The PDK used here is IHP SG13G2 with a modified .lib file: the timing, capacitance and power values were changed, while the .lef, .gds and wire RC files are unchanged. All results below are for the modified .lib, and differ from what the original PDK gives.

`src/rtl/hazard_pkg.sv`:
```
// Shared types and constants for the pipeline hazard controller.
package hazard_pkg;

    typedef enum logic [1:0] {
        INIT     = 2'd0,
        RUN      = 2'd1,
        MEM_WAIT = 2'd2,
        ERROR    = 2'd3
    } hazardState_e;

    localparam int REG_ADDR_W_DEFAULT = 5;
    localparam int PERF_CNT_W         = 32;

endpackage

```
`src/rtl/hazard_controller_load_use_detect.sv`:
```
// Combinational load-use detector: a load in EX whose destination feeds the instruction in ID.
module load_use_detect
    import hazard_pkg::*;
#(
    parameter int REG_ADDR_W = REG_ADDR_W_DEFAULT
) (
    input  logic                  memRead,
    input  logic [REG_ADDR_W-1:0] exRegRt,
    input  logic [REG_ADDR_W-1:0] idRegRs,
    input  logic [REG_ADDR_W-1:0] idRegRt,
    output logic                  hazard
);

    // Register 0 is hardwired, so a load targeting it never creates a dependency.
    assign hazard = memRead && (exRegRt != '0) &&
                    ((exRegRt == idRegRs) || (exRegRt == idRegRt));

endmodule

```
`src/rtl/hazard_controller.sv`:
```
// Pipeline sequencing controller: load-use bubbles, branch flushes, memory-wait freeze with watchdog.
// Optional performance counters are enabled by defining HAZARD_PERF_CNT_EN.
module hazard_controller
    import hazard_pkg::*;
#(
    parameter int REG_ADDR_W  = REG_ADDR_W_DEFAULT,
    parameter int INIT_CYCLES = 2,
    parameter int MEM_TIMEOUT = 16
) (
    input  logic                  clk_i,
    input  logic                  rst_i,
    input  logic                  ID_EX_MemRead,
    input  logic [REG_ADDR_W-1:0] ID_EX_RegisterRt,
    input  logic [REG_ADDR_W-1:0] IF_ID_RegisterRs,
    input  logic [REG_ADDR_W-1:0] IF_ID_RegisterRt,
    input  logic                  branch_taken_i,
    input  logic                  dmem_req_i,
    input  logic                  dmem_ready_i,
    output logic                  PCWrite_o,
    output logic                  IF_ID_Write_o,
    output logic                  pipe_hold_o,
    output logic                  IF_ID_Flush_o,
    output logic                  ID_EX_Flush_o,
    output logic                  EX_MEM_Flush_o,
`ifdef HAZARD_PERF_CNT_EN
    output logic [PERF_CNT_W-1:0] load_stall_cnt_o,
    output logic [PERF_CNT_W-1:0] flush_cnt_o,
    output logic [PERF_CNT_W-1:0] mem_wait_cnt_o,
`endif
    output logic                  mem_timeout_o
);

    localparam int WAIT_W = $clog2(MEM_TIMEOUT + 1);
    localparam int INIT_W = $clog2(INIT_CYCLES + 1);

    hazardState_e      state, stateNext;
    logic [INIT_W-1:0] initCnt, initCntNext;
    logic [WAIT_W-1:0] waitCnt, waitCntNext;
    logic              memTimeout, memTimeoutNext;
    logic              loadUseHazard;
    logic              evalHazards;
    logic              loadStallEvt;
    logic              flushEvt;

    load_use_detect #(
        .REG_ADDR_W(REG_ADDR_W)
    ) uLoadUseDetect (
        .memRead (ID_EX_MemRead),
        .exRegRt (ID_EX_RegisterRt),
        .idRegRs (IF_ID_RegisterRs),
        .idRegRt (IF_ID_RegisterRt),
        .hazard  (loadUseHazard)
    );

    always_ff @(posedge clk_i) begin
        if (!rst_i) begin
            state      <= INIT;
            initCnt    <= '0;
            waitCnt    <= '0;
            memTimeout <= 1'b0;
        end else begin
            state      <= stateNext;
            initCnt    <= initCntNext;
            waitCnt    <= waitCntNext;
            memTimeout <= memTimeoutNext;
        end
    end

    always_comb begin
        stateNext      = state;
        initCntNext    = initCnt;
        waitCntNext    = waitCnt;
        memTimeoutNext = memTimeout;
        evalHazards    = 1'b0;
        loadStallEvt   = 1'b0;
        flushEvt       = 1'b0;
        PCWrite_o      = 1'b0;
        IF_ID_Write_o  = 1'b0;
        pipe_hold_o    = 1'b0;
        IF_ID_Flush_o  = 1'b0;
        ID_EX_Flush_o  = 1'b0;
        EX_MEM_Flush_o = 1'b0;

        case (state)
            INIT: begin
                IF_ID_Flush_o  = 1'b1;
                ID_EX_Flush_o  = 1'b1;
                EX_MEM_Flush_o = 1'b1;
                if (initCnt == INIT_W'(INIT_CYCLES - 1)) begin
                    stateNext   = RUN;
                    initCntNext = '0;
                end else begin
                    initCntNext = initCnt + 1'b1;
                end
            end
            RUN: begin
                // A stalled memory access freezes MEM, so a branch there must wait for release.
                if (dmem_req_i && !dmem_ready_i) begin
                    pipe_hold_o = 1'b1;
                    waitCntNext = WAIT_W'(1);
                    if (MEM_TIMEOUT <= 1) begin
                        stateNext      = ERROR;
                        memTimeoutNext = 1'b1;
                    end else begin
                        stateNext = MEM_WAIT;
                    end
                end else begin
                    evalHazards = 1'b1;
                end
            end
            MEM_WAIT: begin
                if (dmem_ready_i) begin
                    stateNext   = RUN;
                    waitCntNext = '0;
                    evalHazards = 1'b1;
                end else begin
                    pipe_hold_o = 1'b1;
                    if (int'(waitCnt) < MEM_TIMEOUT) begin
                        waitCntNext = waitCnt + 1'b1;
                    end
                    if (int'(waitCnt) + 1 >= MEM_TIMEOUT) begin
                        stateNext      = ERROR;
                        memTimeoutNext = 1'b1;
                    end
                end
            end
            ERROR: begin
                pipe_hold_o = 1'b1;
            end
            default: begin
                stateNext = INIT;
            end
        endcase

        // Branch beats load-use: the flushed ID instruction no longer needs the bubble.
        if (evalHazards) begin
            if (branch_taken_i) begin
                PCWrite_o      = 1'b1;
                IF_ID_Write_o  = 1'b1;
                IF_ID_Flush_o  = 1'b1;
                ID_EX_Flush_o  = 1'b1;
                EX_MEM_Flush_o = 1'b1;
                flushEvt       = 1'b1;
            end else if (loadUseHazard) begin
                ID_EX_Flush_o = 1'b1;
                loadStallEvt  = 1'b1;
            end else begin
                PCWrite_o     = 1'b1;
                IF_ID_Write_o = 1'b1;
            end
        end

        if (!rst_i) begin
            PCWrite_o      = 1'b0;
            IF_ID_Write_o  = 1'b0;
            pipe_hold_o    = 1'b0;
            IF_ID_Flush_o  = 1'b1;
            ID_EX_Flush_o  = 1'b1;
            EX_MEM_Flush_o = 1'b1;
            loadStallEvt   = 1'b0;
            flushEvt       = 1'b0;
        end
    end

    assign mem_timeout_o = memTimeout;

`ifdef HAZARD_PERF_CNT_EN
    logic [PERF_CNT_W-1:0] loadStallCnt, flushCnt, memWaitCnt;

    always_ff @(posedge clk_i) begin
        if (!rst_i) begin
            loadStallCnt <= '0;
            flushCnt     <= '0;
            memWaitCnt   <= '0;
        end else begin
            if (loadStallEvt) loadStallCnt <= loadStallCnt + 1'b1;
            if (flushEvt)     flushCnt     <= flushCnt + 1'b1;
            if (pipe_hold_o)  memWaitCnt   <= memWaitCnt + 1'b1;
        end
    end

    assign load_stall_cnt_o = loadStallCnt;
    assign flush_cnt_o      = flushCnt;
    assign mem_wait_cnt_o   = memWaitCnt;
`endif

endmodule

```
`config.mk`:
```
export PLATFORM = ihp-sg13g2
export DESIGN_NAME = hazard_controller
export DESIGN_NICKNAME = d
export VERILOG_FILES = /design/src/rtl/hazard_pkg.sv /design/src/rtl/hazard_controller_load_use_detect.sv /design/src/rtl/hazard_controller.sv
export SDC_FILE = /design/constraint.sdc
export NUM_CORES = 1
export LEC_CHECK = 0
export ABC_CLOCK_PERIOD_IN_PS = 850
export BUFFER_PORTS_ARGS = -buffer_cell sg13g2_buf_2
export CAP_MARGIN = 20
export CORE_MARGIN = 35
export CORE_UTILIZATION = 30
export CTS_BUF_LIST = sg13g2_buf_8
export DETAILED_ROUTE_END_ITERATION = 8
export GPL_TIMING_DRIVEN = 0
export LIB_FILES = /design/modified/sg13g2_stdcell_typ_1p20V_25C.lib
export PLACE_DENSITY = 0.52
export SLEW_MARGIN = 20
export SYNTH_ARGS = -nofsm -noshare
export SYNTH_HDL_FRONTEND = slang
export SYNTH_SLANG_ARGS = --single-unit
```
`constraint.sdc`:
```
create_clock -name clk_i -period 0.85 [get_ports clk_i]
set_input_delay 0.0425 -clock clk_i [delete_from_list [all_inputs] [get_ports clk_i]]
set_output_delay 0.0425 -clock clk_i [all_outputs]
set_load 0.05 [all_outputs]
```
`ihp-sg13g2_excerpts/config.mk`:
```
# Excerpt of ihp-sg13g2/config.mk
# The design's config.mk overrides what is set with ?=.
export DONT_USE_CELLS += \
sg13g2_lgcp_1 \
sg13g2_sighold \
sg13g2_slgcp_1 \
sg13g2_dfrbp_2
export CORE_MARGIN ?= 17.5
export PLACE_DENSITY ?= 0.65
export MIN_ROUTING_LAYER    ?= Metal2
export MAX_ROUTING_LAYER    ?= Metal5
```
`ihp-sg13g2_excerpts/tech.lef`:
```
# Excerpt of ihp-sg13g2/lef/sg13g2_tech.lef
LAYER Metal1
  TYPE ROUTING ;
  DIRECTION HORIZONTAL ;
  PITCH 0.42 ;
  WIDTH 0.16 ;
END Metal1
LAYER Metal2
  TYPE ROUTING ;
  DIRECTION VERTICAL ;
  PITCH 0.48 ;
  WIDTH 0.20 ;
END Metal2
LAYER Metal3
  TYPE ROUTING ;
  DIRECTION HORIZONTAL ;
  PITCH 0.42 ;
  WIDTH 0.20 ;
END Metal3
LAYER Metal4
  TYPE ROUTING ;
  DIRECTION VERTICAL ;
  PITCH 0.48 ;
  WIDTH 0.20 ;
END Metal4
LAYER Metal5
  TYPE ROUTING ;
  DIRECTION HORIZONTAL ;
  PITCH 0.42 ;
  WIDTH 0.20 ;
END Metal5
# Excerpt of ihp-sg13g2/lef/sg13g2_stdcell.lef
SITE CoreSite
  CLASS CORE ;
  SIZE 0.48 BY 3.78 ;
END CoreSite
```
`ihp-sg13g2_excerpts/setRC.tcl`:
```
# Excerpt of ihp-sg13g2/setRC.tcl
# Resistance in kohm and capacitance in pF, per um of wire. Final timing uses extracted values instead.
set_layer_rc -layer Metal2 -resistance 2.53519E-03 -capacitance 1.69121E-04
set_layer_rc -layer Metal3 -resistance 1.54329E-03 -capacitance 1.82832E-04
set_layer_rc -layer Metal4 -resistance 6.31424E-04 -capacitance 1.66454E-04
set_layer_rc -layer Metal5 -resistance 6.84051E-04 -capacitance 8.57431E-05
set_wire_rc -signal -resistance 2.07259E-03 -capacitance 1.73072E-04
set_wire_rc -clock -resistance 2.48603E-03 -capacitance 1.44812E-04
```
`ihp-sg13g2_excerpts/modified/cells.lib`:
```
/* modified .lib (not the original values) */
/* An excerpt, not the whole library; the values are the modified ones that the flow read. It holds,
   for a selection of cell families, the type with the most instances after synthesis of the first
   run. Some cells of the worst setup path after layout of the first run are included. Some of that
   path's arcs have their delay table, with only the index points near the path's slews and loads.
   Of an arc's conditions, only those that set its delay on the path are kept. The other tables are
   samples, cut to their first index points. Everything else is left out. */
/* /design/modified/sg13g2_stdcell_typ_1p20V_25C.lib (modified) */
library (sg13g2_stdcell_typ_1p20V_25C) {
  delay_model : table_lookup;
  capacitive_load_unit (1,pf);
  leakage_power_unit : "1pW";
  time_unit : "1ns";
  voltage_unit : "1V";
  input_threshold_pct_fall : 50;
  input_threshold_pct_rise : 50;
  nom_voltage : 1.2;
  output_threshold_pct_fall : 50;
  output_threshold_pct_rise : 50;
  slew_lower_threshold_pct_fall : 20;
  slew_lower_threshold_pct_rise : 20;
  slew_upper_threshold_pct_fall : 80;
  slew_upper_threshold_pct_rise : 80;
  power_lut_template (POWER_7x7ds1) {
    variable_1 : input_transition_time;
    variable_2 : total_output_net_capacitance;
  }
  lu_table_template (TIMING_DELAY_7x7ds1) {
    variable_1 : input_net_transition;
    variable_2 : total_output_net_capacitance;
  }
  power_lut_template (passive_POWER_7x1ds1) {
    variable_1 : input_transition_time;
  }
  cell (sg13g2_a21oi_1) {
    area : 9.072;
    cell_leakage_power : 289.627;
    pin (Y) {
      direction : "output";
      function : "!((A1*A2)+B1)";
      internal_power () {
        related_pin : "B1";
        rise_power (POWER_7x7ds1) {
          index_1 ("0.0186, 0.0966");
          index_2 ("0.001, 0.0234, 0.039");
          values ( \
            "0.0015213, 0.00182483, 0.00179683", \
            "0.00148097, 0.00165601, 0.00168859" \
          );
        }
      }
    }
    pin (A1) {
      direction : "input";
      capacitance : 0.00385782;
      rise_capacitance : 0.00382198;
      fall_capacitance : 0.00389366;
    }
    pin (A2) {
      direction : "input";
      capacitance : 0.00390335;
      rise_capacitance : 0.00396265;
      fall_capacitance : 0.00384404;
    }
    pin (B1) {
      direction : "input";
      capacitance : 0.00368421;
      rise_capacitance : 0.00377446;
      fall_capacitance : 0.00359397;
    }
  }
  cell (sg13g2_a21oi_2) {
    area : 14.5152;
    pin (Y) {
      direction : "output";
      function : "!((A1*A2)+B1)";
      timing () {
        related_pin : "A1";
        timing_sense : negative_unate;
        timing_type : combinational;
        cell_fall (TIMING_DELAY_7x7ds1) {
          index_1 ("0.0186, 0.0966, 0.174");
          index_2 ("0.001, 0.0468");
          values ( \
            "0.0465619, 0.172381", \
            "0.0822038, 0.226601", \
            "0.104058, 0.274111" \
          );
        }
      }
      timing () {
        related_pin : "A2";
        timing_sense : negative_unate;
        timing_type : combinational;
        cell_rise (TIMING_DELAY_7x7ds1) {
          index_1 ("0.0186, 0.0966, 0.174");
          index_2 ("0.001, 0.0468, 0.078");
          values ( \
            "0.0657841, 0.239583, 0.356108", \
            "0.101328, 0.282324, 0.399014", \
            "0.12195, 0.318231, 0.436114" \
          );
        }
      }
    }
    pin (A1) {
      direction : "input";
      capacitance : 0.00744069;
      rise_capacitance : 0.00737038;
      fall_capacitance : 0.00751099;
    }
    pin (A2) {
      direction : "input";
      capacitance : 0.00778276;
      rise_capacitance : 0.00789934;
      fall_capacitance : 0.00766618;
    }
    pin (B1) {
      direction : "input";
      capacitance : 0.00721934;
      rise_capacitance : 0.00740051;
      fall_capacitance : 0.00703816;
    }
  }
  cell (sg13g2_and3_1) {
    area : 12.7008;
    cell_leakage_power : 227.326;
    pin (X) {
      direction : "output";
      function : "(A*B*C)";
      timing () {
        related_pin : "A";
        timing_sense : positive_unate;
        timing_type : combinational;
        cell_rise (TIMING_DELAY_7x7ds1) {
          index_1 ("0.0186, 0.0966, 0.174");
          index_2 ("0.001, 0.0234, 0.039");
          values ( \
            "0.0854054, 0.157233, 0.198997", \
            "0.115615, 0.187927, 0.229966", \
            "0.137607, 0.211377, 0.253436" \
          );
        }
      }
    }
    pin (A) {
      direction : "input";
      capacitance : 0.00220608;
      rise_capacitance : 0.00219988;
      fall_capacitance : 0.00221226;
    }
    pin (B) {
      direction : "input";
      capacitance : 0.00218754;
      rise_capacitance : 0.00222418;
      fall_capacitance : 0.00215089;
    }
    pin (C) {
      direction : "input";
      capacitance : 0.00219456;
      rise_capacitance : 0.00224165;
      fall_capacitance : 0.00214746;
    }
  }
  cell (sg13g2_buf_1) {
    area : 7.2576;
    cell_leakage_power : 276.896;
    pin (X) {
      direction : "output";
      function : "A";
    }
    pin (A) {
      direction : "input";
      capacitance : 0.00201442;
      rise_capacitance : 0.00204053;
      fall_capacitance : 0.0019883;
    }
  }
  cell (sg13g2_buf_2) {
    area : 9.072;
    pin (X) {
      direction : "output";
      function : "A";
      timing () {
        related_pin : "A";
        timing_sense : positive_unate;
        timing_type : combinational;
        cell_fall (TIMING_DELAY_7x7ds1) {
          index_1 ("0.0186, 0.0966, 0.174");
          index_2 ("0.001, 0.0468");
          values ( \
            "0.0488382, 0.0980544", \
            "0.077863, 0.128119", \
            "0.0969456, 0.148726" \
          );
        }
      }
    }
    pin (A) {
      direction : "input";
      capacitance : 0.00233114;
      rise_capacitance : 0.00237007;
      fall_capacitance : 0.00229221;
    }
  }
  cell (sg13g2_dfrbpq_1) {
    area : 48.9888;
    cell_leakage_power : 607.514;
    pin (Q) {
      direction : "output";
      function : "IQ";
      timing () {
        related_pin : "CLK";
        timing_sense : non_unate;
        timing_type : rising_edge;
        cell_rise (TIMING_DELAY_7x7ds1) {
          index_1 ("0.0186, 0.0966, 0.174");
          index_2 ("0.001, 0.0234");
          values ( \
            "0.123486, 0.175029", \
            "0.153168, 0.205165", \
            "0.173446, 0.225348" \
          );
        }
      }
    }
    pin (CLK) {
      direction : "input";
      capacitance : 0.00252041;
      rise_capacitance : 0.00270211;
      fall_capacitance : 0.00230842;
      internal_power () {
        rise_power (passive_POWER_7x1ds1) {
          index_1 ("0.0186, 0.0966");
          values ( \
            "0.00684902, 0.00660951" \
          );
        }
      }
    }
    pin (D) {
      direction : "input";
      capacitance : 0.00129185;
      rise_capacitance : 0.00128267;
      fall_capacitance : 0.00130105;
    }
    pin (RESET_B) {
      direction : "input";
      capacitance : 0.00462886;
      rise_capacitance : 0.0046379;
      fall_capacitance : 0.00462133;
    }
    ff (IQ,IQN) {
      clear : "RESET_B'";
      clocked_on : "CLK";
      next_state : "D";
    }
  }
  cell (sg13g2_inv_1) {
    area : 5.4432;
    cell_leakage_power : 75.6038;
    pin (Y) {
      direction : "output";
      function : "!(A)";
      timing () {
        related_pin : "A";
        timing_sense : negative_unate;
        timing_type : combinational;
        cell_rise (TIMING_DELAY_7x7ds1) {
          index_1 ("0.0186, 0.0966");
          index_2 ("0.001, 0.0234");
          values ( \
            "0.01748, 0.0721624", \
            "0.0338584, 0.108272" \
          );
        }
      }
    }
    pin (A) {
      direction : "input";
      capacitance : 0.00272408;
      rise_capacitance : 0.00277324;
      fall_capacitance : 0.00267492;
    }
  }
  cell (sg13g2_nand2b_1) {
    area : 9.072;
    cell_leakage_power : 288.104;
    pin (Y) {
      direction : "output";
      function : "!(!A_N*B)";
    }
    pin (A_N) {
      direction : "input";
      capacitance : 0.00282515;
      rise_capacitance : 0.00286285;
      fall_capacitance : 0.00278745;
    }
    pin (B) {
      direction : "input";
      capacitance : 0.00381197;
      rise_capacitance : 0.00396107;
      fall_capacitance : 0.00366287;
    }
  }
  cell (sg13g2_nand3_1) {
    area : 9.072;
    pin (Y) {
      direction : "output";
      function : "!(A*B*C)";
      timing () {
        related_pin : "A";
        timing_sense : negative_unate;
        timing_type : combinational;
        cell_fall (TIMING_DELAY_7x7ds1) {
          index_1 ("0.0966, 0.174");
          index_2 ("0.001, 0.0234");
          values ( \
            "0.0610901, 0.191031", \
            "0.0753572, 0.22205" \
          );
        }
      }
    }
    pin (A) {
      direction : "input";
      capacitance : 0.00362851;
      rise_capacitance : 0.00367383;
      fall_capacitance : 0.00358319;
    }
    pin (B) {
      direction : "input";
      capacitance : 0.00379196;
      rise_capacitance : 0.00392479;
      fall_capacitance : 0.00365913;
    }
    pin (C) {
      direction : "input";
      capacitance : 0.00375375;
      rise_capacitance : 0.00390632;
      fall_capacitance : 0.00360119;
    }
  }
  cell (sg13g2_nor2_1) {
    area : 7.2576;
    cell_leakage_power : 203.163;
    pin (Y) {
      direction : "output";
      function : "!(A+B)";
    }
    pin (A) {
      direction : "input";
      capacitance : 0.00288865;
      rise_capacitance : 0.00286157;
      fall_capacitance : 0.00291572;
    }
    pin (B) {
      direction : "input";
      capacitance : 0.00277311;
      rise_capacitance : 0.00284313;
      fall_capacitance : 0.00270307;
    }
  }
  cell (sg13g2_nor3_1) {
    area : 9.072;
    pin (Y) {
      direction : "output";
      function : "!(A+B+C)";
      timing () {
        related_pin : "C";
        timing_sense : negative_unate;
        timing_type : combinational;
        cell_rise (TIMING_DELAY_7x7ds1) {
          index_1 ("0.0186, 0.0966, 0.174");
          index_2 ("0.001, 0.0234");
          values ( \
            "0.0610167, 0.284052", \
            "0.0887201, 0.316705", \
            "0.107001, 0.350368" \
          );
        }
      }
    }
    pin (A) {
      direction : "input";
      capacitance : 0.00286043;
      rise_capacitance : 0.00282162;
      fall_capacitance : 0.00289923;
    }
    pin (B) {
      direction : "input";
      capacitance : 0.00287115;
      rise_capacitance : 0.00286202;
      fall_capacitance : 0.00288029;
    }
    pin (C) {
      direction : "input";
      capacitance : 0.00275382;
      rise_capacitance : 0.00282737;
      fall_capacitance : 0.00268027;
    }
  }
  cell (sg13g2_o21ai_1) {
    area : 9.072;
    cell_leakage_power : 148.169;
    pin (Y) {
      direction : "output";
      function : "!((A1+A2)*B1)";
      timing () {
        related_pin : "A1";
        timing_sense : negative_unate;
        timing_type : combinational;
        cell_rise (TIMING_DELAY_7x7ds1) {
          index_1 ("0.0186, 0.0966, 0.174");
          index_2 ("0.001, 0.0234, 0.039");
          values ( \
            "0.0655047, 0.219154, 0.324364", \
            "0.0934413, 0.250911, 0.356399", \
            "0.111606, 0.27809, 0.383963" \
          );
        }
      }
    }
    pin (A1) {
      direction : "input";
      capacitance : 0.00316926;
      rise_capacitance : 0.00325633;
      fall_capacitance : 0.00308218;
    }
    pin (A2) {
      direction : "input";
      capacitance : 0.00314016;
      rise_capacitance : 0.00331589;
      fall_capacitance : 0.00296444;
    }
    pin (B1) {
      direction : "input";
      capacitance : 0.00301705;
      rise_capacitance : 0.00310164;
      fall_capacitance : 0.00293246;
    }
  }
  cell (sg13g2_or4_1) {
    area : 14.5152;
    cell_leakage_power : 198.574;
    pin (X) {
      direction : "output";
      function : "(A+B+C+D)";
      timing () {
        related_pin : "A";
        timing_sense : positive_unate;
        timing_type : combinational;
        cell_rise (TIMING_DELAY_7x7ds1) {
          index_1 ("0.0186, 0.0966, 0.174");
          index_2 ("0.001, 0.0234");
          values ( \
            "0.0790335, 0.160513", \
            "0.129437, 0.210738", \
            "0.164267, 0.247013" \
          );
        }
      }
    }
    pin (A) {
      direction : "input";
      capacitance : 0.00243258;
      rise_capacitance : 0.00244496;
      fall_capacitance : 0.0024202;
    }
    pin (B) {
      direction : "input";
      capacitance : 0.00234732;
      rise_capacitance : 0.00238032;
      fall_capacitance : 0.00231434;
    }
    pin (C) {
      direction : "input";
      capacitance : 0.00231653;
      rise_capacitance : 0.00236445;
      fall_capacitance : 0.00226861;
    }
    pin (D) {
      direction : "input";
      capacitance : 0.00223935;
      rise_capacitance : 0.00233738;
      fall_capacitance : 0.00214133;
    }
  }
  cell (sg13g2_tiehi) {
    area : 7.2576;
    cell_leakage_power : 66.776;
    pin (L_HI) {
      direction : "output";
      function : "1";
    }
  }
  cell (sg13g2_xor2_1) {
    area : 14.5152;
    cell_leakage_power : 223.629;
    pin (X) {
      direction : "output";
      function : "(A^B)";
      timing () {
        related_pin : "A";
        timing_sense : positive_unate;
        timing_type : combinational;
        when : "!B";
        cell_fall (TIMING_DELAY_7x7ds1) {
          index_1 ("0.0186, 0.0966");
          index_2 ("0.001, 0.0234");
          values ( \
            "0.121843, 0.207374", \
            "0.162049, 0.248989" \
          );
        }
      }
      internal_power () {
        related_pin : "B";
        rise_power (POWER_7x7ds1) {
          index_1 ("0.0186, 0.0966, 0.174");
          index_2 ("0.001, 0.0234");
          values ( \
            "0.00608567, 0.00572708", \
            "0.00548886, 0.00544131", \
            "0.00535556, 0.0053737" \
          );
        }
      }
    }
    pin (A) {
      direction : "input";
      capacitance : 0.00689432;
      rise_capacitance : 0.00697638;
      fall_capacitance : 0.00681226;
    }
    pin (B) {
      direction : "input";
      capacitance : 0.00616273;
      rise_capacitance : 0.00626012;
      fall_capacitance : 0.00606534;
    }
  }
}
```
Results with the modified .lib:
Cells and area after synthesis of the first run, for the excerpt's cell types
Cells by type: a21oi_1 (count 11, area of all instances 99.8 um2); dfrbpq_1 (count 10, area of all instances 489.9 um2); o21ai_1 (count 8, area of all instances 72.6 um2); xor2_1 (count 6, area of all instances 87.1 um2); nand2b_1 (count 6, area of all instances 54.4 um2); nor2_1 (count 5, area of all instances 36.3 um2); inv_1 (count 5, area of all instances 27.2 um2); nand3_1 (count 3, area of all instances 27.2 um2); nor3_1 (count 2, area of all instances 18.1 um2); buf_1 (count 2, area of all instances 14.5 um2); or4_1 (count 1, area of all instances 14.5 um2); and3_1 (count 1, area of all instances 12.7 um2); tiehi (count 1, area of all instances 7.3 um2); types not in the excerpt (10) (count 25, area of all instances 290.3 um2); total (count 86, area of all instances 1251.9 um2).

Slew, load and delay along the final worst setup path of the first run
With extracted wires. A load is pins plus wire; the timer also models wire resistance, so a delay can differ from the table's value at that load.

Kind: in2out. Input arrival: 0.0425 ns.

Arcs: buf_2 (arc A to X, edges fall to fall, wire delay to the input 0.0001 ns, input slew 0.0001 ns, fanout 3, load capacitance 0.0200 pF, cell delay 0.0621 ns); xor2_1 (arc A to X, edges fall to fall, wire delay to the input 0.0002 ns, input slew 0.0335 ns, fanout 1, load capacitance 0.0066 pF, cell delay 0.1511 ns); nor3_1 (arc C to Y, edges fall to rise, wire delay to the input 0.0001 ns, input slew 0.0814 ns, fanout 1, load capacitance 0.0045 pF, cell delay 0.1183 ns); nand3_1 (arc A to Y, edges rise to fall, wire delay to the input 0.0000 ns, input slew 0.1121 ns, fanout 1, load capacitance 0.0080 pF, cell delay 0.1056 ns); a21oi_2 (arc A2 to Y, edges fall to rise, wire delay to the input 0.0000 ns, input slew 0.0871 ns, fanout 2, load capacitance 0.0138 pF, cell delay 0.1474 ns); a21oi_2 (arc A1 to Y, edges rise to fall, wire delay to the input 0.0001 ns, input slew 0.1102 ns, fanout 2, load capacitance 0.0092 pF, cell delay 0.1127 ns); buf_1 (arc A to X, edges fall to fall, wire delay to the input 0.0001 ns, input slew 0.0768 ns, fanout 1, load capacitance 0.0094 pF, cell delay 0.0785 ns); buf_8 (arc A to X, edges fall to fall, wire delay to the input 0.0001 ns, input slew 0.0312 ns, fanout 1, load capacitance 0.0555 pF, cell delay 0.0698 ns).

Arrival time: 0.8904 ns. Required time: 0.8075 ns. Setup slack: -0.0829 ns.

Results with the modified .lib:
==> results.py, run 1 <==
metrics = {
    "job": {
        "drv_cap": 0,
    },
    "worst_setup_path": {
        "cpPeakStageDelay_ns": 0.15,
        "crit_top_cell": "a21oi_2",
        "cp_cell_sequence": "buf_2, xor2_1, nor3_1, nand3_1, a21oi_2, a21oi_2, buf_1, buf_8",
        "crit_slowest_cell": "xor2_1",
        "critPathKind": "in2out",
        "reg2reg_setup_slack_ns": -0.05,
        "timing.rr.end": "waitCnt[1]",
        "required_ns": 0.81,
        "critPathBufInv": 3,
        "rr_worst_depth": 6,
        "r2r-start": "state[0]",
        "crit_arrival_ns": 0.89,
        "critical_path.top_delay_family": "compound AO/OA/AOI/OAI gates",
        "crit_fanout": 3,
        "crit_path_end_kind": "output pin",
        "cp-start-kind": "input pin",
    },
    "placed_design": {
        "place_area_um2": 1600,
        "hpwl_um": 2680,
        "placed_cells": 123,
        "gp_congestion": 0.549,
        "port_buffers": 27,
    },
    "layout": {
        "drive_gt1_frac": 0.384,
        "nNetsFinal": 173,
        "n_antenna_cell": 0,
        "final_cells": 151,
        "fillers": 217,
        "postLayoutCellArea_um2": 2140,
        "areaGrowthSynthToFinish_pct": 70.9,
        "final_cell_mix": "buf_2, buf_1, buf_8, tiehi",
        "layout_commonest_cell": "buf_2",
    },
    "sta": {
        "setup_violations": 7,
        "fin_crit_ns": 0.933,
        "period_share": 1.10,
        "finalHoldViolCount": 0,
        "clock_skew_ns": 0.000257,
        "timing.final.max_slew_violations": 0,
        "setup_slack_ns": -0.0829,
        "slew-limit-headroom": 0.935,
        "rsz0062_at_grt": "true",
        "worstMarginPinSlew_ns": 0.162,
        "clock.fmax_mhz": 1070,
        "drv_fanout": 0,
        "holdWs_ns": 0.112,
    },
    "floorplan": {
        "die_y_um": 135,
        "n_tap_cell": 0,
        "die_w_um": 135,
        "io_pins": 28,
        "start_util": 0.322,
        "dieArea_um2": 18100,
        "rows": 16,
        "core-area_um2": 3890,
    },
    "outcome": {
        "violations": "setup timing",
        "outcome": "finished with violations",
    },
    "worst_hold_path": {
        "hold_class": "in2reg",
        "min_path_cells": 3,
        "min-delay-start": "rst_i",
        "min_to": "mem_timeout_o",
    },
    "power_and_ir_drop": {
        "comb_power_share": 0.365,
        "vdd_drop_max_uv": 8310,
        "cellInternalPower_mw": 0.907,
        "power_mw": 1.27,
        "p_per_area_nw_per_um2": 595,
        "clkPwrFrac": 0.275,
        "power_switching_mw": 0.366,
        "swShare": 0.288,
        "seqPwrFrac": 0.360,
        "p_leak_nw": 182,
    },
    "global_route": {
        "grt_max_degree": 9,
        "gr-total-overflow": 0,
        "grt_pass1_vias": 810,
        "antenna_found_initial": 0,
        "grt_pass1_wl_um": 5210,
        "grt_usage": 0.0266,
    },
    "detailed_routing": {
        "dr.pass1.iters": 4,
        "drt-metal2-wl_um": 2080,
        "metal3_length_um": 1560,
        "via_count": 784,
        "finalWirelength_um": 3680,
        "via_per_inst": 5.19,
        "routedWlPerCell_um": 24.4,
        "highest_layer": "Metal4",
        "metal4_length_um": 40,
        "post-route-drc-count": 0,
        "drtIter0Drc": 18,
        "final_antenna_net_count": 0,
    },
    "yosys": {
        "synthCells": 86,
        "yosys.area.top_type_share": 0.391,
        "ys_seq_area_frac": 0.391,
        "synth_area_leader_cell": "dfrbpq_1",
        "yosysWarnings": 1,
        "ys_types": 23,
        "yosys_register_bits": 10,
        "synth.avg_cell_area_um2": 14.6,
        "synth_area_leaders": "dfrbpq_1, a21oi_1, xor2_1",
        "syn_area_um2": 1250,
    },
    "clock_network": {
        "clk-insertion-delay-late_ns": 0.10,
        "clock_path_buffers": 2,
        "clock_sinks": 10,
        "cts_tree": "done",
        "cts_buffers": 3,
        "htreeDepth": 1,
        "cts_root_buf": "buf_8",
        "ctsHoldBuffers": 0,
        "path_clk_slew_ns": 0.02,
    },
}
## registers in the layout, indices dropped and copies added (netlist names)
register and count:
initCnt 2, mem_timeout_o 1, state 2, waitCnt 5
## power by group through the flow
stage	registers [mW]	clock network (mW)	logic [mW]
CTS	0.456	0.360	0.394
global placement	0.468	0	0.278
finish	0.458	0.350	0.465
global route	0.461	0.378	0.500
detailed placement	0.469	0	0.283
floorplan	0.461	0	0.194
## worst max path at each step
stage	start	to	slack (ns)	depth (start not counted)
after floorplan	state[0]	ID_EX_Flush_o	-0.13	4
after detailed placement	state[0]	waitCnt[2]	-0.15	5
after CTS	IF_ID_RegisterRs[2]	ID_EX_Flush_o	-0.09	7
after global placement	ID_EX_RegisterRt[3]	ID_EX_Flush_o	-0.16	7
final	ID_EX_RegisterRt[4]	IF_ID_Write_o	-0.08	8
after global routing	IF_ID_RegisterRs[3]	IF_ID_Write_o	-0.19	8
## synth_stat cells
| cell | count |
|---|---|
| or4_1 | 1 |
| dfrbpq_1 | 10 |
| a22oi_1 | 1 |
| a221oi_1 | 2 |
| or2_2 | 1 |
| buf_1 | 2 |
| xor2_1 | 6 |
| nand2b_1 | 6 |
| nand3b_1 | 2 |
| inv_1 | 5 |
| nor3_1 | 2 |
| tiehi | 1 |
| a21oi_1 | 11 |
| nand3_1 | 3 |
| nor3_2 | 1 |
| nor2b_2 | 2 |
| nor2_1 | 5 |
| nand2_1 | 6 |
| a21o_1 | 3 |
| nor2b_1 | 2 |
| o21ai_1 | 8 |
| xnor2_1 | 5 |
| and3_1 | 1 |
## area by class of cell
| class | instances | area (µm²) | share of cell area |
|---|---|---|---|
| Buffer | 2 | 23.6 | 0.0110 |
| Clock buffer | 3 | 70.8 | 0.0331 |
| Clock inverter | 1 | 5.44 | 0.00254 |
| Inverter | 5 | 27.2 | 0.0127 |
| Multi-Input combinational cell | 68 | 766 | 0.358 |
| Sequential cell | 10 | 494 | 0.231 |
| Tie cell | 10 | 72.6 | 0.0339 |
| Timing Repair Buffer | 52 | 680 | 0.318 |
## stage by stage
step / util / TNS (ns) / setup slack (ns)
after floorplan: - / -0.309 / -0.129
after global placement: 0.410 / -0.887 / -0.159
final: 0.550 / -0.367 / -0.0829
after CTS: 0.506 / -0.269 / -0.0895
after global routing: 0.550 / -0.910 / -0.189
after detailed placement: 0.412 / -0.912 / -0.154
## tightest hold or removal path: cells and delay by family
family / cells / cell delay [ns]
buffers and inverters: 2 / 0.09
AO/OA/AOI/OAI: 1 / 0.05
## metal layers
metal / global-route usage / up-vias
Metal1: - / 422
Metal2: 0.0681 / 354
Metal3: 0.0413 / 8
Metal4: 0 / 0
Metal5: 0 / -
## kinds of logic (layout without fill, tap and decap cells)
family,count (synthesis),after routing,synth area share
other,1,10,0.00580
AND/OR/NAND/NOR,32,32,0.242
buffers and inverters,7,63,0.0333
XOR/XNOR,11,11,0.128
flip-flops,10,10,0.391
AO/OA/AOI/OAI,25,25,0.200
## timing repair
action	4_1_cts	5_1_grt
gates resized for setup	19	14
pin swaps	12	19
setup endpoints to repair	11	13
setup buffers	18	9
(Power assumes the default switching activity.)
==> run 2: changes to the inputs <==
--- a/config.mk
+++ b/config.mk
@@ -12,9 +12,9 @@
 export CORE_UTILIZATION = 30
 export CTS_BUF_LIST = sg13g2_buf_8
 export DETAILED_ROUTE_END_ITERATION = 8
-export GPL_TIMING_DRIVEN = 0
 export LIB_FILES = /design/modified/sg13g2_stdcell_typ_1p20V_25C.lib
 export PLACE_DENSITY = 0.52
+export SKIP_LAST_GASP = 1
 export SLEW_MARGIN = 20
 export SYNTH_ARGS = -nofsm -noshare
 export SYNTH_HDL_FRONTEND = slang
Results with the modified .lib:
==> results.py, run 2 (synthesis results as in run 1) <==
metrics = {
    "detailed_routing": {
        "routedWlPerCell_um": 21.6,
        "drtIter0Drc": 38,
        "finalWirelength_um": 3440,
        "post-route-drc-count": 0,
        "via_per_inst": 5.00,
        "dr.pass1.iters": 3,
        "final_antenna_net_count": 0,
        "via_count": 795,
    },
    "sta": {
        "timing.final.max_slew_violations": 0,
        "slew-limit-headroom": 0.940,
        "drv_fanout": 0,
        "setup_violations": 7,
        "finalHoldViolCount": 0,
        "clock.fmax_mhz": 1090,
        "rsz0062_at_grt": "true",
        "clock_skew_ns": 0.000720,
        "setup_slack_ns": -0.0648,
        "fin_crit_ns": 0.915,
        "worstMarginPinSlew_ns": 0.150,
        "period_share": 1.08,
        "holdWs_ns": 0.178,
    },
    "floorplan": {
        "rows": 16,
        "die_w_um": 135,
        "start_util": 0.322,
        "n_tap_cell": 0,
        "io_pins": 28,
        "die_y_um": 135,
        "dieArea_um2": 18100,
        "core-area_um2": 3890,
    },
    "global_route": {
        "grt_max_degree": 8,
        "grt_pass1_wl_um": 4750,
        "antenna_found_initial": 0,
        "grt_pass1_vias": 777,
        "gr-total-overflow": 0,
        "grt_usage": 0.0242,
    },
    "power_and_ir_drop": {
        "power_mw": 1.23,
        "vdd_drop_max_uv": 4810,
        "p_per_area_nw_per_um2": 575,
        "p_leak_nw": 175,
    },
    "clock_network": {
        "clock_path_buffers": 2,
        "clk-insertion-delay-late_ns": 0.10,
        "ctsHoldBuffers": 0,
        "cts_root_buf": "buf_8",
        "cts_tree": "done",
        "cts_buffers": 3,
        "path_clk_slew_ns": 0.02,
        "clock_sinks": 10,
        "htreeDepth": 1,
    },
    "layout": {
        "largest_reg_flops": 5,
        "reg.largest.list": "waitCnt x5, initCnt x2, state x2",
        "nNetsFinal": 181,
        "final_cell_mix": "buf_1, buf_2, buf_8, tiehi",
        "drive_gt1_frac": 0.340,
        "areaGrowthSynthToFinish_pct": 70.6,
        "fillers": 230,
        "layout_commonest_cell": "buf_1",
        "n_antenna_cell": 0,
        "top_register": "waitCnt",
    },
    "worst_hold_path": {
        "hold_class": "in2reg",
    },
    "worst_setup_path": {
        "cp-start-kind": "register",
        "required_ns": 0.81,
        "crit_fanout": 5,
        "critPathBufInv": 1,
        "cp_cell_sequence": "nand2b_2, a21oi_2, a21o_2, a21o_2, buf_8",
        "crit_slowest_cell": "a21o_2",
        "crit_path_end_kind": "output pin",
        "crit_top_cell": "a21o_2",
        "crit_arrival_ns": 0.87,
        "critPathKind": "reg2out",
        "critical_path.top_delay_family": "compound AO/OA/AOI/OAI gates",
        "cpPeakStageDelay_ns": 0.20,
    },
    "placed_design": {
        "hpwl_um": 2760,
        "gp_congestion": 0.545,
        "port_buffers": 27,
    },
    "outcome": {
        "outcome": "finished with violations",
        "violations": "setup timing",
    },
    "job": {
        "drv_cap": 0,
    },
}
-- run 2: timing repair --
item                                    CTS  global route
hold endpoints to repair                  0             0
pin swaps                                 7            18
endpoints found under the setup margin    8            12
setup buffers                             1             7
gates resized for setup                   9            14
cloned                                    0             0
-- run 2: layout make-up --
| class | instances | area [µm²] | share of cell area |
|---|---|---|---|
| tie | 10 | 72.6 | 0.0340 |
| sequential | 10 | 494 | 0.231 |
| timing repair buffer | 62 | 695 | 0.325 |
| clock inverter | 1 | 5.44 | 0.00255 |
| clock buffer | 3 | 70.8 | 0.0331 |
| multi-input combinational | 68 | 771 | 0.361 |
| inverter | 5 | 27.2 | 0.0127 |
-- run 2: path summary, 6_finish.rpt --
path,start,end,slack [ns],cells past startpoint
setup / recovery,state[0],ID_EX_Flush_o,-0.06,5
hold / removal,rst_i,mem_timeout_o,0.18,4
setup reg to reg,state[0],waitCnt[3],-0.02,7
hold reg to reg,initCnt[1],initCnt[1],0.23,2
-- run 2: worst min-delay path, cell delays in order --
cell and delay (ns):
buf_2 0.05, buf_1 0.08, o21ai_1 0.05, inv_1 0.02
-- run 2: metal layers --
| metal | part of all wire | wire length (µm) | vias up | global-route usage |
|---|---|---|---|---|
| Metal5 | 0 | 0 | - | 0 |
| Metal4 | 0.0058 | 20 | 0 | 0 |
| Metal3 | 0.44 | 1500 | 2 | 0.0397 |
| Metal2 | 0.56 | 1920 | 355 | 0.0591 |
| Metal1 | - | - | 438 | - |
-- run 2: stage by stage --
step                      instances  area, µm²  worst slack [ns]  setup TNS, ns  utilization
after global routing            159       2140            -0.117         -0.611        0.549
after CTS                       152       1960           -0.0738         -0.185        0.503
final                           159       2140           -0.0648         -0.142        0.549
after global placement          147       1780            -0.117         -0.243        0.457
after detailed placement        147       1780            -0.129         -0.290        0.457
after floorplan                  95       1350            -0.129         -0.309            -
-- run 2: power breakdown --
group          switching, mW  internal (mW)
registers             0.0210          0.432
clock network          0.119          0.234
logic                  0.213          0.209
total                  0.353          0.875
==> run 3: changes to the inputs <==
--- a/config.mk
+++ b/config.mk
@@ -13,7 +13,6 @@
 export CTS_BUF_LIST = sg13g2_buf_8
 export DETAILED_ROUTE_END_ITERATION = 8
 export LIB_FILES = /design/modified/sg13g2_stdcell_typ_1p20V_25C.lib
-export PLACE_DENSITY = 0.52
 export SKIP_LAST_GASP = 1
 export SLEW_MARGIN = 20
 export SYNTH_ARGS = -nofsm -noshare
Results with the modified .lib:
==> results.py, run 3 (synthesis results as in run 1) <==
metrics = {
    "worst_setup_path": {
        "crit_fanout": 2,
        "crit_arrival_ns": 0.87,
        "cp-start-kind": "input pin",
        "crit_path_end_kind": "output pin",
        "critPathKind": "in2out",
        "required_ns": 0.81,
    },
    "floorplan": {
        "die_w_um": 135,
        "start_util": 0.322,
        "n_tap_cell": 0,
        "io_pins": 28,
        "rows": 16,
        "die_y_um": 135,
        "dieArea_um2": 18100,
        "core-area_um2": 3890,
    },
    "detailed_routing": {
        "routedWlPerCell_um": 23.9,
        "dr.pass1.iters": 4,
        "drtIter0Drc": 47,
        "finalWirelength_um": 3610,
        "via_per_inst": 5.20,
        "via_count": 785,
        "final_antenna_net_count": 0,
        "post-route-drc-count": 0,
    },
    "clock_network": {
        "ctsHoldBuffers": 0,
        "cts_tree": "done",
        "path_clk_slew_ns": 0.02,
        "htreeDepth": 1,
        "clock_sinks": 10,
        "cts_buffers": 3,
        "clock_path_buffers": 2,
        "clk-insertion-delay-late_ns": 0.10,
        "cts_root_buf": "buf_8",
    },
    "power_and_ir_drop": {
        "p_leak_nw": 182,
        "swShare": 0.286,
        "clkPwrFrac": 0.285,
        "p_per_area_nw_per_um2": 589,
        "power_switching_mw": 0.346,
        "comb_power_share": 0.342,
        "vdd_drop_max_uv": 4270,
        "seqPwrFrac": 0.373,
        "cellInternalPower_mw": 0.864,
    },
    "global_route": {
        "grt_usage": 0.0271,
        "grt_max_degree": 7,
        "grt_pass1_vias": 812,
        "grt_pass1_wl_um": 5340,
        "antenna_found_initial": 0,
        "use_metal2": 0.0791,
        "gr-total-overflow": 0,
        "grt_use_metal3": 0.0341,
        "grt_use_metal4": 0,
        "top_usage_layer": "Metal2",
    },
    "sta": {
        "period_share": 1.07,
        "rsz0062_at_grt": "true",
        "setup_tns_ns": -0.196,
        "worstMarginPinSlew_ns": 0.165,
        "finalHoldViolCount": 0,
        "timing.final.max_slew_violations": 0,
        "setup_slack_ns": -0.0620,
        "setup_violations": 5,
        "drv_fanout": 0,
        "slew-limit-headroom": 0.934,
        "clock.fmax_mhz": 1100,
        "clock_skew_ns": 0.000439,
        "fin_crit_ns": 0.912,
    },
    "outcome": {
        "outcome": "finished with violations",
        "violations": "setup timing",
    },
    "layout": {
        "areaGrowthSynthToFinish_pct": 64.1,
        "n_antenna_cell": 0,
        "fillers": 217,
        "postLayoutCellArea_um2": 2050,
        "drive_gt1_frac": 0.377,
        "nNetsFinal": 173,
        "reg.largest.list": "waitCnt x5, initCnt x2, state x2",
        "final_cell_mix": "buf_2, buf_1, tiehi, buf_8",
        "layout_commonest_cell": "buf_2",
        "top_register": "waitCnt",
        "largest_reg_flops": 5,
    },
    "placed_design": {
        "gp_congestion": 0.523,
        "port_buffers": 27,
        "hpwl_um": 2970,
        "place_area_um2": 1700,
    },
    "worst_hold_path": {
        "hold_class": "in2reg",
    },
    "job": {
        "drv_cap": 0,
    },
}
-- run 3: stage by stage --
stage | hold WS [ns] | util | cells | setup slack (ns) | power, mW
after floorplan | 0.114 | - | 95 | -0.129 | 0.655
after global placement | 0.214 | 0.438 | 137 | -0.108 | 0.762
after detailed placement | 0.219 | 0.438 | 137 | -0.111 | 0.773
after CTS | 0.115 | 0.498 | 148 | -0.0776 | 1.18
after global routing | 0.126 | 0.528 | 151 | -0.0950 | 1.28
final | 0.111 | 0.528 | 151 | -0.0620 | 1.21
-- run 3: path summary, 6_finish.rpt --
kind	slack, ns	to	cells past startpoint	startpoint
setup / recovery	-0.06	ID_EX_Flush_o	8	IF_ID_RegisterRs[2]
hold / removal	0.11	mem_timeout_o	3	rst_i
setup reg to reg	-0.02	waitCnt[3]	7	state[0]
hold reg to reg	0.23	initCnt[1]	2	initCnt[1]
-- run 3: power by group through the flow --
| stage | clock network (mW) | registers [mW] | logic [mW] |
|---|---|---|---|
| 6_report | 0.345 | 0.451 | 0.414 |
| 3_3_place_gp | 0 | 0.455 | 0.306 |
| 5_1_grt | 0.370 | 0.455 | 0.451 |
| 3_5_place_dp | 0 | 0.458 | 0.316 |
| 4_1_cts | 0.356 | 0.450 | 0.373 |
| 2_1_floorplan | 0 | 0.461 | 0.194 |
-- run 3: area by class of cell --
type / count / area, µm² / share of cell area
Inverter: 5 / 27.2 / 0.0133
Clock inverter: 1 / 5.44 / 0.00265
Tie cell: 10 / 72.6 / 0.0353
Timing Repair Buffer: 54 / 613 / 0.299
Clock buffer: 3 / 70.8 / 0.0345
Sequential cell: 10 / 494 / 0.240
Multi-Input combinational cell: 68 / 771 / 0.375
-- run 3: routing by layer --
layer / wire length [µm] / vias to the layer above
Metal1: - / 422
Metal2: 2390 / 347
Metal3: 1170 / 16
Metal4: 51 / 0
Metal5: 0 / -
-- run 3: what timing repair did --
item                       CTS  global route
gates cloned                 0             0
pin swaps                   10            18
setup endpoints to repair    8            13
gates resized for setup     11            16
setup buffers                7             3
-- run 3: critical path, stage by stage --
cell and delay, ns:
buf_16 0.04, xor2_1 0.16, nor3_2 0.14, nand3_1 0.11
a21oi_2 0.10, buf_1 0.07, a21o_2 0.13, buf_8 0.07
